File: src/rtl/arith_pkg.sv
`default_nettype none
// ============================================================================
// Module      : arith_pkg
// Description : Shared arithmetic constants and FSM state encodings.
// Revision    : 1.0 - initial release
// ============================================================================
package arith_pkg;

    localparam int ARITH_W = 4;

    typedef enum logic [0:0] {
        ST_IDLE = 1'b0,
        ST_RUN  = 1'b1
    } state_t;

endpackage
`default_nettype wire

File: src/rtl/full_sub.sv
`default_nettype none
// ============================================================================
// Module      : full_sub
// Description : Combinational 1-bit full subtractor (d = a - b - bi).
// Revision    : 1.0 - initial release
// ============================================================================
module full_sub (
    input  logic a,
    input  logic b,
    input  logic bi,
    output logic d,
    output logic bo
);

    assign d  = a ^ b ^ bi;
    assign bo = (~a & b) | (~(a ^ b) & bi);

endmodule
`default_nettype wire

File: src/rtl/serial_subtractor.sv
`default_nettype none
// ============================================================================
// Module      : serial_subtractor
// Description : Bit-serial W-bit unsigned subtractor, LSB first, with a
//               start/busy/done handshake. Macro SERIAL_SUB_OVF_EN enables
//               the signed-overflow flag; otherwise ovf is tied low.
// Revision    : 1.0 - initial release
// ============================================================================
module serial_subtractor
    import arith_pkg::*;
#(
    parameter int W     = ARITH_W,
    parameter int CNT_W = 3
) (
    input  logic         clk,
    input  logic         rst_n,
    input  logic         start,
    input  logic [W-1:0] a,
    input  logic [W-1:0] b,
    output logic         busy,
    output logic         done,
    output logic [W-1:0] diff,
    output logic         bout,
    output logic         ovf
);

    state_t             state;
    state_t             state_nxt;
    logic [W-1:0]       a_sh;
    logic [W-1:0]       b_sh;
    logic [W-2:0]       diff_sh;
    logic               br;
    logic [CNT_W-1:0]   cnt;
    logic               bit_d;
    logic               bit_bo;
    logic               last;
    logic [W-1:0]       diff_full;

    full_sub u_full_sub (
        .a  (a_sh[0]),
        .b  (b_sh[0]),
        .bi (br),
        .d  (bit_d),
        .bo (bit_bo)
    );

    assign last      = (cnt == CNT_W'(W - 1));
    assign diff_full = {bit_d, diff_sh};
    assign busy      = (state == ST_RUN);

    always_ff @(posedge clk or negedge rst_n) begin
        if (!rst_n) begin
            state <= ST_IDLE;
        end else begin
            state <= state_nxt;
        end
    end

    always_comb begin
        state_nxt = state;
        case (state)
            ST_IDLE: if (start) state_nxt = ST_RUN;
            ST_RUN:  if (last)  state_nxt = ST_IDLE;
            default: state_nxt = ST_IDLE;
        endcase
    end

    always_ff @(posedge clk or negedge rst_n) begin
        if (!rst_n) begin
            a_sh    <= '0;
            b_sh    <= '0;
            diff_sh <= '0;
            br      <= 1'b0;
            cnt     <= '0;
            diff    <= '0;
            bout    <= 1'b0;
            done    <= 1'b0;
        end else begin
            done <= 1'b0;
            case (state)
                ST_IDLE: begin
                    if (start) begin
                        a_sh <= a;
                        b_sh <= b;
                        br   <= 1'b0;
                        cnt  <= '0;
                    end
                end
                ST_RUN: begin
                    a_sh    <= a_sh >> 1;
                    b_sh    <= b_sh >> 1;
                    diff_sh <= diff_full[W-1:1];
                    br      <= bit_bo;
                    cnt     <= cnt + 1'b1;
                    if (last) begin
                        diff <= diff_full;
                        bout <= bit_bo;
                        done <= 1'b1;
                    end
                end
                default: ;
            endcase
        end
    end

`ifdef SERIAL_SUB_OVF_EN
    logic ovf_q;

    // On the last RUN edge the shift registers present the operand MSBs.
    always_ff @(posedge clk or negedge rst_n) begin
        if (!rst_n) begin
            ovf_q <= 1'b0;
        end else if (state == ST_RUN && last) begin
            ovf_q <= (a_sh[0] != b_sh[0]) && (bit_d != a_sh[0]);
        end
    end

    assign ovf = ovf_q;
`else
    assign ovf = 1'b0;
`endif

endmodule
`default_nettype wire

File: config.mk
export PLATFORM = asap7
export DESIGN_NAME = serial_subtractor
export DESIGN_NICKNAME = d
export VERILOG_FILES = /design/src/rtl/arith_pkg.sv /design/src/rtl/full_sub.sv /design/src/rtl/serial_subtractor.sv
export SDC_FILE = /design/constraint.sdc
export NUM_CORES = 1
export LEC_CHECK = 0
export ABC_AREA = 0
export BUFFER_PORTS_ARGS = -buffer_cell BUFx2_ASAP7_75t_R
export CORE_MARGIN = 2.5
export CORE_UTILIZATION = 55
export CORNER = BC
export CTS_CLUSTER_DIAMETER = 40
export DETAILED_ROUTE_END_ITERATION = 16
export GPL_TIMING_DRIVEN = 0
export PLACE_DENSITY = 0.79
export SYNTH_ARGS = -nofsm -noshare
export SYNTH_HDL_FRONTEND = slang
export SYNTH_HIERARCHICAL = 1
export SYNTH_MINIMUM_KEEP_SIZE = 0
export SYNTH_SLANG_ARGS = --single-unit
File: constraint.sdc
# times in ps, capacitances in fF
create_clock -name clk -period 193 [get_ports clk]
set_input_delay 38.6 -clock clk [delete_from_list [all_inputs] [get_ports clk]]
set_output_delay 38.6 -clock clk [all_outputs]
set_load 5 [all_outputs]
# After elaboration in Yosys (flattened, before gate mapping)
# Index checks and enable logic that the tools add are counted.
totals:
  ff_bits: 22
  out_inout_bits: 8
  word_cells: 34
op_classes:
  eq_ne: 2
  add_sub_neg: 1
  reduce_logical: 1
  bitwise_logic: 8
  muxes: 13
op_table:
  columns: ["cell", "count"]
  rows:
  - ["4-bit case mux with 2 select lines", 2]
  - ["4-bit two-way mux", 2]
  - ["3-bit case mux with 2 select lines", 1]
  - ["1-bit two-way mux", 5]
  - ["1-bit case mux with 2 select lines", 2]
  - ["3-bit by 1-bit adder with 3-bit output (second input constant)", 1]
  - ["3-bit by 2-bit == test with 1-bit output (second input constant)", 1]
  - ["3-bit two-way mux", 1]
  - ["1-bit inverter", 3]
  - ["1-bit AND", 2]
  - ["2-bit != test (second input constant)", 1]
  - ["2-bit AND reduction", 1]
  - ["1-bit XOR", 2]
  - ["1-bit bitwise OR", 1]

# Longest topological paths before layout
# Gate-level depths: netlist (run 1).
depth:
  ltp_word: 5
  depth_mapped: 6
  ltp_nobuf: 6

# By module
# Netlist (run 1), hierarchy kept.
by_module_without_submodules:
  columns: ["mod", "area_per_inst_um2", "instances", "cells_per_inst", "seq_area_each_um2"]
  rows:
  - ["serial_subtractor", 15.236, 1, 96, 8.340]
  - ["full_sub", 0.350, 1, 3, 0.000]

# Worst setup path before layout (run 1)
# Ideal clock, no wire load.
synth_path:
  path_type: "register -> register"
  start: "register a_sh[0]"
  end: "register diff[3]"
  required_time_ps: 178.3
  path_buffers: 0
  arrival_time_ps: 126.9
  setup_ps: 14.7
  slack_ps: 51.4
  stages_incl_launch_ff: 6
  path_cell_list: "DFFASRHQNx1 > INVx1 > INVx3 > FAx1 > AND4x1 > AO21x2"
synth_between:
  elab_chain_len: 2
synth_rtl:
  columns: ["item", "line", "text"]
  rows:
  - ["from (decl)", "serial_subtractor.sv:29", "logic [W-1:0] a_sh;"]
  - ["from (signal assigned)", "serial_subtractor.sv:90", "a_sh <= a_sh >> 1;"]
  - ["1-bit XOR (2 in series)", "full_sub.sv:15", "assign d = a ^ b ^ bi;"]
  - ["net bit_d", "serial_subtractor.sv:34", "logic bit_d;"]
  - ["to (signal assigned)", "serial_subtractor.sv:96", "diff <= diff_full;"]
  - ["to (decl)", "serial_subtractor.sv:22", "output logic [W-1:0] diff,"]
# The timed path passes the listed nets, and every way through them passes these cells.
# A chain may end at the register's enable or synchronous reset.

# Final worst setup path (run 1)
layout_path:
  start: "register state (netlist: busy)"
  end: "output busy"
layout_rtl:
  columns: ["item", "line", "text"]
  rows:
  - ["from (decl)", "serial_subtractor.sv:27", "state_t state;"]
  - ["from (signal assigned)", "serial_subtractor.sv:55", "state <= state_nxt;"]
  - ["to (decl)", "serial_subtractor.sv:20", "output logic busy,"]
# No word-level cell between the ends.

==> results.cfg, run 1 <==
[outcome]
status = finished clean

[detailed_routing]
wl_per_cell_um = 1.497
antenna_left = 0
top_layer_used = M5
vias_per_cell = 5.600
vias = 980
wl_m3_um = 123
dr.pass1.iters = 3
wl_m4_um = 25
drt_iter0_drc = 38
wirelength_m2_um = 93
drt-total-wl_um = 262
drc = 0

[timing]
fin_crit_sh = 0.9452
rsz0062_at_grt = false
timing.fmax_ghz = 5.482
finalClockSkew_ps = 2.674
setup-tns-final_ps = 0
finalCriticalPeriod_ps = 182.4
slew_headroom = 0.7746
worstMarginPinSlew_ps = 72.12
hold_viol_final = 0
finalSetupViolations = 0
final_max_slew_viol_count = 0

[critical_path]
path_max_fanout = 17
required_ps = 154
arrival_ps = 144
r2r_start = a_sh[0]
path_class = register to output port
rrSetupSlack_ps = 36
cp.buffers_inverters = 3
critical-path-top-delay-family = buffers and inverters
critPathCaptureType = output port
critPathLaunchType = register
critical-path-slowest-cell = DFFASRHQNx1
r2r.worst_path.cells = 5
r2r-end = diff[3]
path_cells = BUFx6f, INVx4, BUFx2
slowest_delay_ps = 46

[synth]
yosys-top-cells-area = DFFASRHQNx1 54%, AOI21x1 6.7%, OA211x2 5.2%
synth_flop_cell = DFFASRHQNx1
ys_ff_latch = 22
synth_commonest_cells = 22 x DFFASRHQNx1, 13 x INVx1, 9 x AOI21x1, 9 x NAND2x1, 7 x OA211x2
syn-cell-area_um2 = 15.59
async_flop_share = 1.000
synth_top_area_frac = 0.5351
seq_area_frac_synth = 0.5351
netlist_instances = 99
synth_top_area_cell = DFFASRHQNx1
synth_most_common_cell = DFFASRHQNx1
yosysWarnings = 33
synth_cell_type_count = 27
avgSynthCellArea_um2 = 0.1574

[clock_network]
htree_levels = 1
clockRootBuffer = BUFx2
cts_max_path_buffers = 2
cts.clk_slew.worst_paths_ps = 26
cts.sink_count = 22
cts_tree = done
numCtsBuffers = 3
insertion_delay_ps = 34

[min_path]
min_path_type = input pin to asynchronous set/reset pin

[layout]
nets = 153
syn_to_final_growth_pct = 21.61
fill_cells = 136
drive_gt1_frac = 0.3453
antennaDiodeCount = 0

[floorplanning]
die_w_um = 10.32
start_util = 0.6122
fp.dieArea_um2 = 106.6
ios = 19
coreArea_um2 = 25.46
die_y_um = 10.32
rows = 18

[grt]
grt_pass1_vias = 916
grt_use_total = 0.03136
grt_max_degree = 23
grt_pass1_wl_um = 438
grt_overflow = 0

[placed_design]
io_buffer_count = 17
dp_hpwl_um = 209.1
gp_congestion = 0.4791

[power_and_ir_drop]
cellPowerDensity_mw_per_mm2 = 45680
total_power_mw = 0.8658
leakage_nw = 8.269
peakVddDrop_uv = 17800

[flow_run]
max-cap-violations = 0
[final cells by class]
cell class / count / area [µm²] / share of cell area
timing repair buffer: 17 / 1.239 / 0.06538
clock buffer: 3 / 0.2187 / 0.01154
tie: 23 / 1.006 / 0.05308
tap: 36 / 1.050 / 0.05538
sequential: 22 / 8.340 / 0.4400
inverter: 17 / 0.8602 / 0.04538
multi-input combinational: 52 / 5.701 / 0.3008
buffer: 5 / 0.5395 / 0.02846
[flip-flops by register name, summed over array words and instances, names as in the netlist]
signal / flops
diff: 4
busy: 1
cnt: 3
diff_sh: 3
a_sh: 4
done: 1
bout: 1
b_sh: 4
br: 1
[kinds of logic (layout without fill, tap and decap cells)]
family | count (synthesis) | after routing | synth area share
compound gates | 27 | 27 | 0.2077
xor+xnor | 1 | 1 | 0.01029
fa+ha+maj | 1 | 1 | 0.01310
buf+inv | 23 | 42 | 0.09355
flops | 22 | 22 | 0.5351
other cells | 2 | 23 | 0.005613
simple gates | 23 | 23 | 0.1347
[stage by stage]
stage	setup WS [ps]	hold WS (ps)	cell area, µm²	util	std cells
after floorplan	51.38	21.70	16.50	-	120
after global placement	34.49	37.77	18.79	0.7383	173
after detailed placement	33.42	38.74	18.79	0.7383	173
after CTS	8.151	10.45	18.94	0.7440	175
after global routing	4.473	8.690	18.95	0.7446	175
final	10.58	8.672	18.95	0.7446	175
[power by group]
| group | internal (mW) | total (mW) | leakage, nW | switching [mW] |
|---|---|---|---|---|
| combinational | 0.206 | 0.439 | 5.61 | 0.233 |
| sequential | 0.289 | 0.356 | 2.53 | 0.0673 |
| clock | 0.0214 | 0.0706 | 0.130 | 0.0492 |
[routing by layer]
metal	track usage	vias to the layer above
M7	0	-
M6	0	0
M5	0.01832	0
M4	0.01665	15
M3	0.05317	50
M2	0.06673	538
M1	-	377
[worst max-delay path by stage]
stage	from	endpoint	slack, ps	cells after the start
4_1_cts	busy	busy	8	3
3_3_place_gp	busy	busy	34	4
5_1_grt	busy	busy	4	3
3_5_place_dp	busy	busy	33	4
6_report	busy	busy	11	3
2_1_floorplan	a_sh[0]	diff[3]	51	5
[repair_timing]
item / CTS / global route
hold buffers: 0 / 0
setup endpoints to repair: 1 / 1
pin swaps: 0 / 0
resized for setup: 1 / 1
setup buffers: 0 / 0
[worst register-to-register path: stages, from the launching register on]
cell and delay [ps]:
DFFASRHQNx1 46, INVx1 14, INVx3 7, FAx1 40
AND4x1 27, AO21x2 13
[placed cells by master (no fill, tap or decap), types with 2 or more instances in the layout]
cell / n
AO21x1: 3
BUFx2: 21
TIEHIx1: 22
INVx1: 13
DFFASRHQNx1: 22
NOR2x1: 2
INVx3: 2
BUFx6f: 2
NAND2x1: 9
AND2x2: 4
OA21x2: 2
AND4x1: 5
AOI21x1: 9
BUFx3: 2
OA211x2: 7
AO21x2: 2
Note: power is estimated with default switching activity, not from simulation.
==> run 2, diff against run 1 <==
--- a/config.mk
+++ b/config.mk
@@ -10,6 +10,7 @@
 export CORE_MARGIN = 2.5
 export CORE_UTILIZATION = 55
 export CORNER = BC
+export CTS_BUF_LIST = BUFx8_ASAP7_75t_R BUFx16f_ASAP7_75t_R
 export CTS_CLUSTER_DIAMETER = 40
 export DETAILED_ROUTE_END_ITERATION = 16
 export GPL_TIMING_DRIVEN = 0
==> run 2 against run 1 <==
Effect of this change:
- worst setup slack lost 0.51 ps
- sequential power is essentially flat
- combinational power is essentially flat
- via count shrank 1.2%
- clock power grew 71%
- wire length is the same
- critical path depth is the same
- global-route usage is essentially flat
- clock skew shrank 1.1 ps
- cell area grew 1.5%
- final cell count is the same
- critical endpoint unchanged
- largest power group unchanged
==> results.cfg, run 2 (synthesis results as in run 1) <==
[outcome]
status = finished clean

[layout]
largestRegisters = a_sh x4, b_sh x4, diff x4
layout_common_cells = 22 x DFFASRHQNx1, 22 x TIEHIx1, 18 x BUFx2
final_cells = 175
fill_cells = 132
antennaDiodeCount = 0
syn_to_final_growth_pct = 23.48
drive_gt1_frac = 0.3453
nets = 153

[critical_path]
required_ps = 154
critPathCaptureType = output port
slowest_delay_ps = 43
critical-path-slowest-cell = DFFASRHQNx1
path_cells = BUFx6f, INVx3, BUFx2
arrival_ps = 144
critPathLaunchType = register
path_max_fanout = 17
path_class = register to output port

[flow_run]
max-cap-violations = 0

[power_and_ir_drop]
leakage_nw = 8.566
cellPowerDensity_mw_per_mm2 = 47740
total_power_mw = 0.9188
peakVddDrop_uv = 21600

[floorplanning]
fp.dieArea_um2 = 106.6
start_util = 0.6122
coreArea_um2 = 25.46
die_w_um = 10.32
rows = 18
ios = 19
die_y_um = 10.32

[grt]
top_usage_layer = M2
gr-usage-m3 = 0.05317
grt_overflow = 0
use_m4 = 0.01554
grtUsagem2 = 0.06802
grt_pass1_vias = 898
grt_pass1_wl_um = 439
grt_use_total = 0.03104
grt_max_degree = 23

[timing]
finalClockSkew_ps = 1.607
timing.fmax_ghz = 5.466
rsz0062_at_grt = false
fin_crit_sh = 0.9479
worstMarginPinSlew_ps = 70.80
finalCriticalPeriod_ps = 182.9
setup-tns-final_ps = 0
hold_viol_final = 0
finalSetupViolations = 0
slew_headroom = 0.7787
final_max_slew_viol_count = 0

[clock_network]
insertion_delay_ps = 34
htree_levels = 1
postCtsHoldBufs = 0
cts_tree = done
cts.clk_slew.worst_paths_ps = 12
numCtsBuffers = 3
cts.sink_count = 22
cts_max_path_buffers = 2
clockRootBuffer = BUFx8

[min_path]
min_path_type = input pin to asynchronous set/reset pin

[detailed_routing]
vias = 968
antenna_left = 0
drc = 0
drt-total-wl_um = 262
wl_per_cell_um = 1.497
vias_per_cell = 5.531
drt_iter0_drc = 51
dr.pass1.iters = 3

[placed_design]
dp_cells = 173
io_buffer_count = 17
dp_hpwl_um = 209.1
gp_congestion = 0.4791
-- run 2: changes by cell type in the layout (fill, tap and decap cells not counted) --
cell and change:
BUFx2 -3, BUFx8 +3, INVx3 +1, INVx4 -1
-- run 2: what timing repair did --
item / CTS / global route
endpoints found under the setup margin: 1 / 1
cloned: 0 / 0
pin swaps: 0 / 0
setup buffers: 0 / 0
gates resized for setup: 0 / 1
-- run 2: worst max-delay path, delay by kind of cell, from the launching register on --
kind	cells	cell delay, ps
buffers and inverters	3	62
flip-flops	1	43
-- run 2: power breakdown --
part	total, mW	internal, mW	switching, mW
clock network	0.121	0.0707	0.0507
registers	0.359	0.291	0.0673
logic	0.439	0.206	0.233
total	0.919	0.568	0.351
-- run 2: final cells by class --
cell class                      count  area (µm²)  area share
Sequential cell                    22       8.340      0.4333
Tie cell                           23       1.006     0.05227
Multi-Input combinational cell     52       5.701      0.2962
Inverter                           17      0.8456     0.04394
Buffer                              5      0.5395     0.02803
Tap cell                           36       1.050     0.05455
Timing Repair Buffer               17       1.239     0.06439
Clock buffer                        3      0.5249     0.02727
-- run 2: path summary, 6_finish.rpt --
path,start,endpoint,slack [ps],depth (start not counted)
max in group asynchronous,rst_n,b_sh[2],165,1
hold reg to reg,a_sh[1],a_sh[0],39,1
min in group clk,a[3],a_sh[3],24,2
hold / removal,rst_n,cnt[0],13,1
setup / recovery,busy,busy,10,3
setup reg to reg,a_sh[0],diff[3],37,5
-- run 2: stage by stage --
stage	utilization	instance area, µm²	worst slack [ps]	hold slack [ps]
after floorplan	-	16.50	51.38	21.70
after global placement	0.7383	18.79	34.49	37.77
after detailed placement	0.7383	18.79	33.42	38.74
after CTS	0.7554	19.23	3.774	14.60
after global routing	0.7560	19.25	5.526	12.99
final	0.7560	19.25	10.06	12.74
-- run 2: layer usage --
metal	wire, µm	share of wire
M2	100	0.38
M4	21	0.080
M7	0	0
M3	121	0.46
M6	0	0
M5	19	0.073
==> run 3, diff against run 2 <==
--- a/config.mk
+++ b/config.mk
@@ -6,15 +6,15 @@
 export NUM_CORES = 1
 export LEC_CHECK = 0
 export ABC_AREA = 0
-export BUFFER_PORTS_ARGS = -buffer_cell BUFx2_ASAP7_75t_R
 export CORE_MARGIN = 2.5
 export CORE_UTILIZATION = 55
 export CORNER = BC
 export CTS_BUF_LIST = BUFx8_ASAP7_75t_R BUFx16f_ASAP7_75t_R
 export CTS_CLUSTER_DIAMETER = 40
 export DETAILED_ROUTE_END_ITERATION = 16
+export DONT_BUFFER_PORTS = 1
 export GPL_TIMING_DRIVEN = 0
-export PLACE_DENSITY = 0.79
+export PLACE_DENSITY = 0.76
 export SYNTH_ARGS = -nofsm -noshare
 export SYNTH_HDL_FRONTEND = slang
 export SYNTH_HIERARCHICAL = 1
==> constraint.sdc (replaced) <==
# times in ps, capacitances in fF
create_clock -name clk -period 164 [get_ports clk]
set_input_delay 32.8 -clock clk [delete_from_list [all_inputs] [get_ports clk]]
set_output_delay 32.8 -clock clk [all_outputs]
set_load 5 [all_outputs]
==> run 3 against run 2 <==
Effect of this change:
- hold slack got worse by 6.9 ps
- register-to-register slack got worse by 23 ps
- core utilization down 3.4 points
- via count fell by 1.9%
- clock power rose by 26%
- clock-buffer cell count is the same
- cell area down 4.5%
- sequential share of layout area up 2.0 points
- flip-flop and latch count is the same
- wire length shrank 0.76%
- final cell count is 7.4% lower
- power up 16%
- highest routed layer unchanged
==> results.cfg, run 3 (synthesis results as in run 1) <==
[grt]
grt_max_degree = 23
grt_overflow = 0
grt_pass1_vias = 877
grt_pass1_wl_um = 441
grt_use_total = 0.03142

[clock_network]
htree_levels = 1
insertion_delay_ps = 34
cts_max_path_buffers = 2
cts_setup_buffers = 0
cts_tree = done
cts.clk_slew.worst_paths_ps = 12
numCtsBuffers = 3
clockRootBuffer = BUFx8
cts.sink_count = 22

[timing]
slew_headroom = 0.7853
finalClockSkew_ps = 1.328
finalCriticalPeriod_ps = 159.7
setup-tns-final_ps = 0
finalSetupViolations = 0
worstMarginPinSlew_ps = 68.72
fin_crit_sh = 0.9736
final_max_slew_viol_count = 0
hold_viol_final = 0
timing.fmax_ghz = 6.263
rsz0062_at_grt = false

[floorplanning]
ios = 19
fp.dieArea_um2 = 106.6
start_util = 0.6122
die_y_um = 10.32
die_w_um = 10.32
rows = 18
coreArea_um2 = 25.46

[detailed_routing]
dr.pass1.iters = 3
vias_per_cell = 5.864
antenna_left = 0
drt-total-wl_um = 260
drc = 0
vias = 950
wl_per_cell_um = 1.605
drt_iter0_drc = 47

[flow_run]
max-cap-violations = 0

[power_and_ir_drop]
total_power_mw = 1.070
leakage_nw = 8.163
cellPowerDensity_mw_per_mm2 = 58190
peakVddDrop_uv = 23640

[critical_path]
crit_top_cell = BUFx6f
arrival_ps = 127
critical-path-slowest-cell = DFFASRHQNx1
required_ps = 131
slowest_delay_ps = 42
critPathLaunchType = register
path_max_fanout = 9
path_class = register to output port
critPathCaptureType = output port
path_cells = BUFx6f, INVx4, BUFx6f

[layout]
fill_cells = 140
syn_to_final_growth_pct = 17.96
antennaDiodeCount = 0
final_area_um2 = 18.39
drive_gt1_frac = 0.2778
ff_latch_area_um2 = 8.340
largestRegisters = a_sh x4, b_sh x4, diff x4
multi_input_area_um2 = 5.701
nets = 139
layout_common_cells = 22 x DFFASRHQNx1, 22 x TIEHIx1, 13 x INVx1

[placed_design]
placed_cell_area_um2 = 17.55
io_buffer_count = 0
dp_hpwl_um = 202.3
gp_congestion = 0.4737

[min_path]
min_path_type = input pin to register

[outcome]
status = finished clean
## run 3: cell count changes in the layout (fill, tap and decap cells not counted)
cell / previous run / this run
BUFx2: 18 / 3
BUFx6f: 2 / 3
INVx4: 0 / 1
## run 3: metal layers
layer / up-vias / GRT usage / wire length, µm
M1: 350 / - / -
M2: 524 / 0.06800 / 97
M3: 59 / 0.05317 / 117
M4: 17 / 0.01480 / 23
M5: 0 / 0.01907 / 21
M6: 0 / 0 / 0
M7: - / 0 / 0
## run 3: what timing repair did
| item | in CTS | in global routing |
|---|---|---|
| gates resized for setup | 3 | 1 |
| cloned | 1 | 0 |
| hold buffers | 1 | 0 |
| endpoints found under the setup margin | 1 | 1 |
| hold endpoints to repair | 22 | 0 |
## run 3: path summary, 6_finish.rpt
path | startpoint | slack [ps] | cells past startpoint | endpoint
setup reg to reg | a_sh[0] | 15 | 5 | diff[3]
max in group asynchronous | rst_n | 143 | 1 | b_sh[1]
hold / removal | b[3] | 6 | 1 | b_sh[3]
setup / recovery | busy | 4 | 3 | busy
min in group asynchronous | rst_n | 7 | 1 | cnt[1]
hold reg to reg | a_sh[1] | 39 | 1 | a_sh[0]
## run 3: metrics by stage
step / utilization / hold slack (ps) / worst slack, ps / std cells
5_1_grt: 0.7222 / 5.089 / 0.2628 / 162
2_1_floorplan: - / 15.90 / 22.38 / 120
6_report: 0.7222 / 5.889 / 4.335 / 162
3_5_place_dp: 0.6896 / 16.61 / 16.33 / 156
4_1_cts: 0.7216 / 5.762 / 3.813 / 162
3_3_place_gp: 0.6896 / 16.66 / 15.74 / 156
## run 3: power breakdown
group          internal (mW)  switching [mW]
clock                 0.0862          0.0657
combinational          0.229           0.267
sequential             0.343          0.0795
total                  0.657           0.413
## run 3: cell type report
cell class              instances  area share
clock inverters                 1    0.003965
inverters                      17     0.04679
multi-input cells              52      0.3101
repair buffers                  2    0.007930
plain buffers                   6     0.03727
clock buffers                   3     0.02855
flip-flops and latches         22      0.4536
tie cells                      23     0.05472
well taps                      36     0.05710
## run 3: worst max-delay path, delay by kind of cell (launching register included)
family                 cells  cell delay (ps)
buffers and inverters      3               46
flip-flops                 1               42
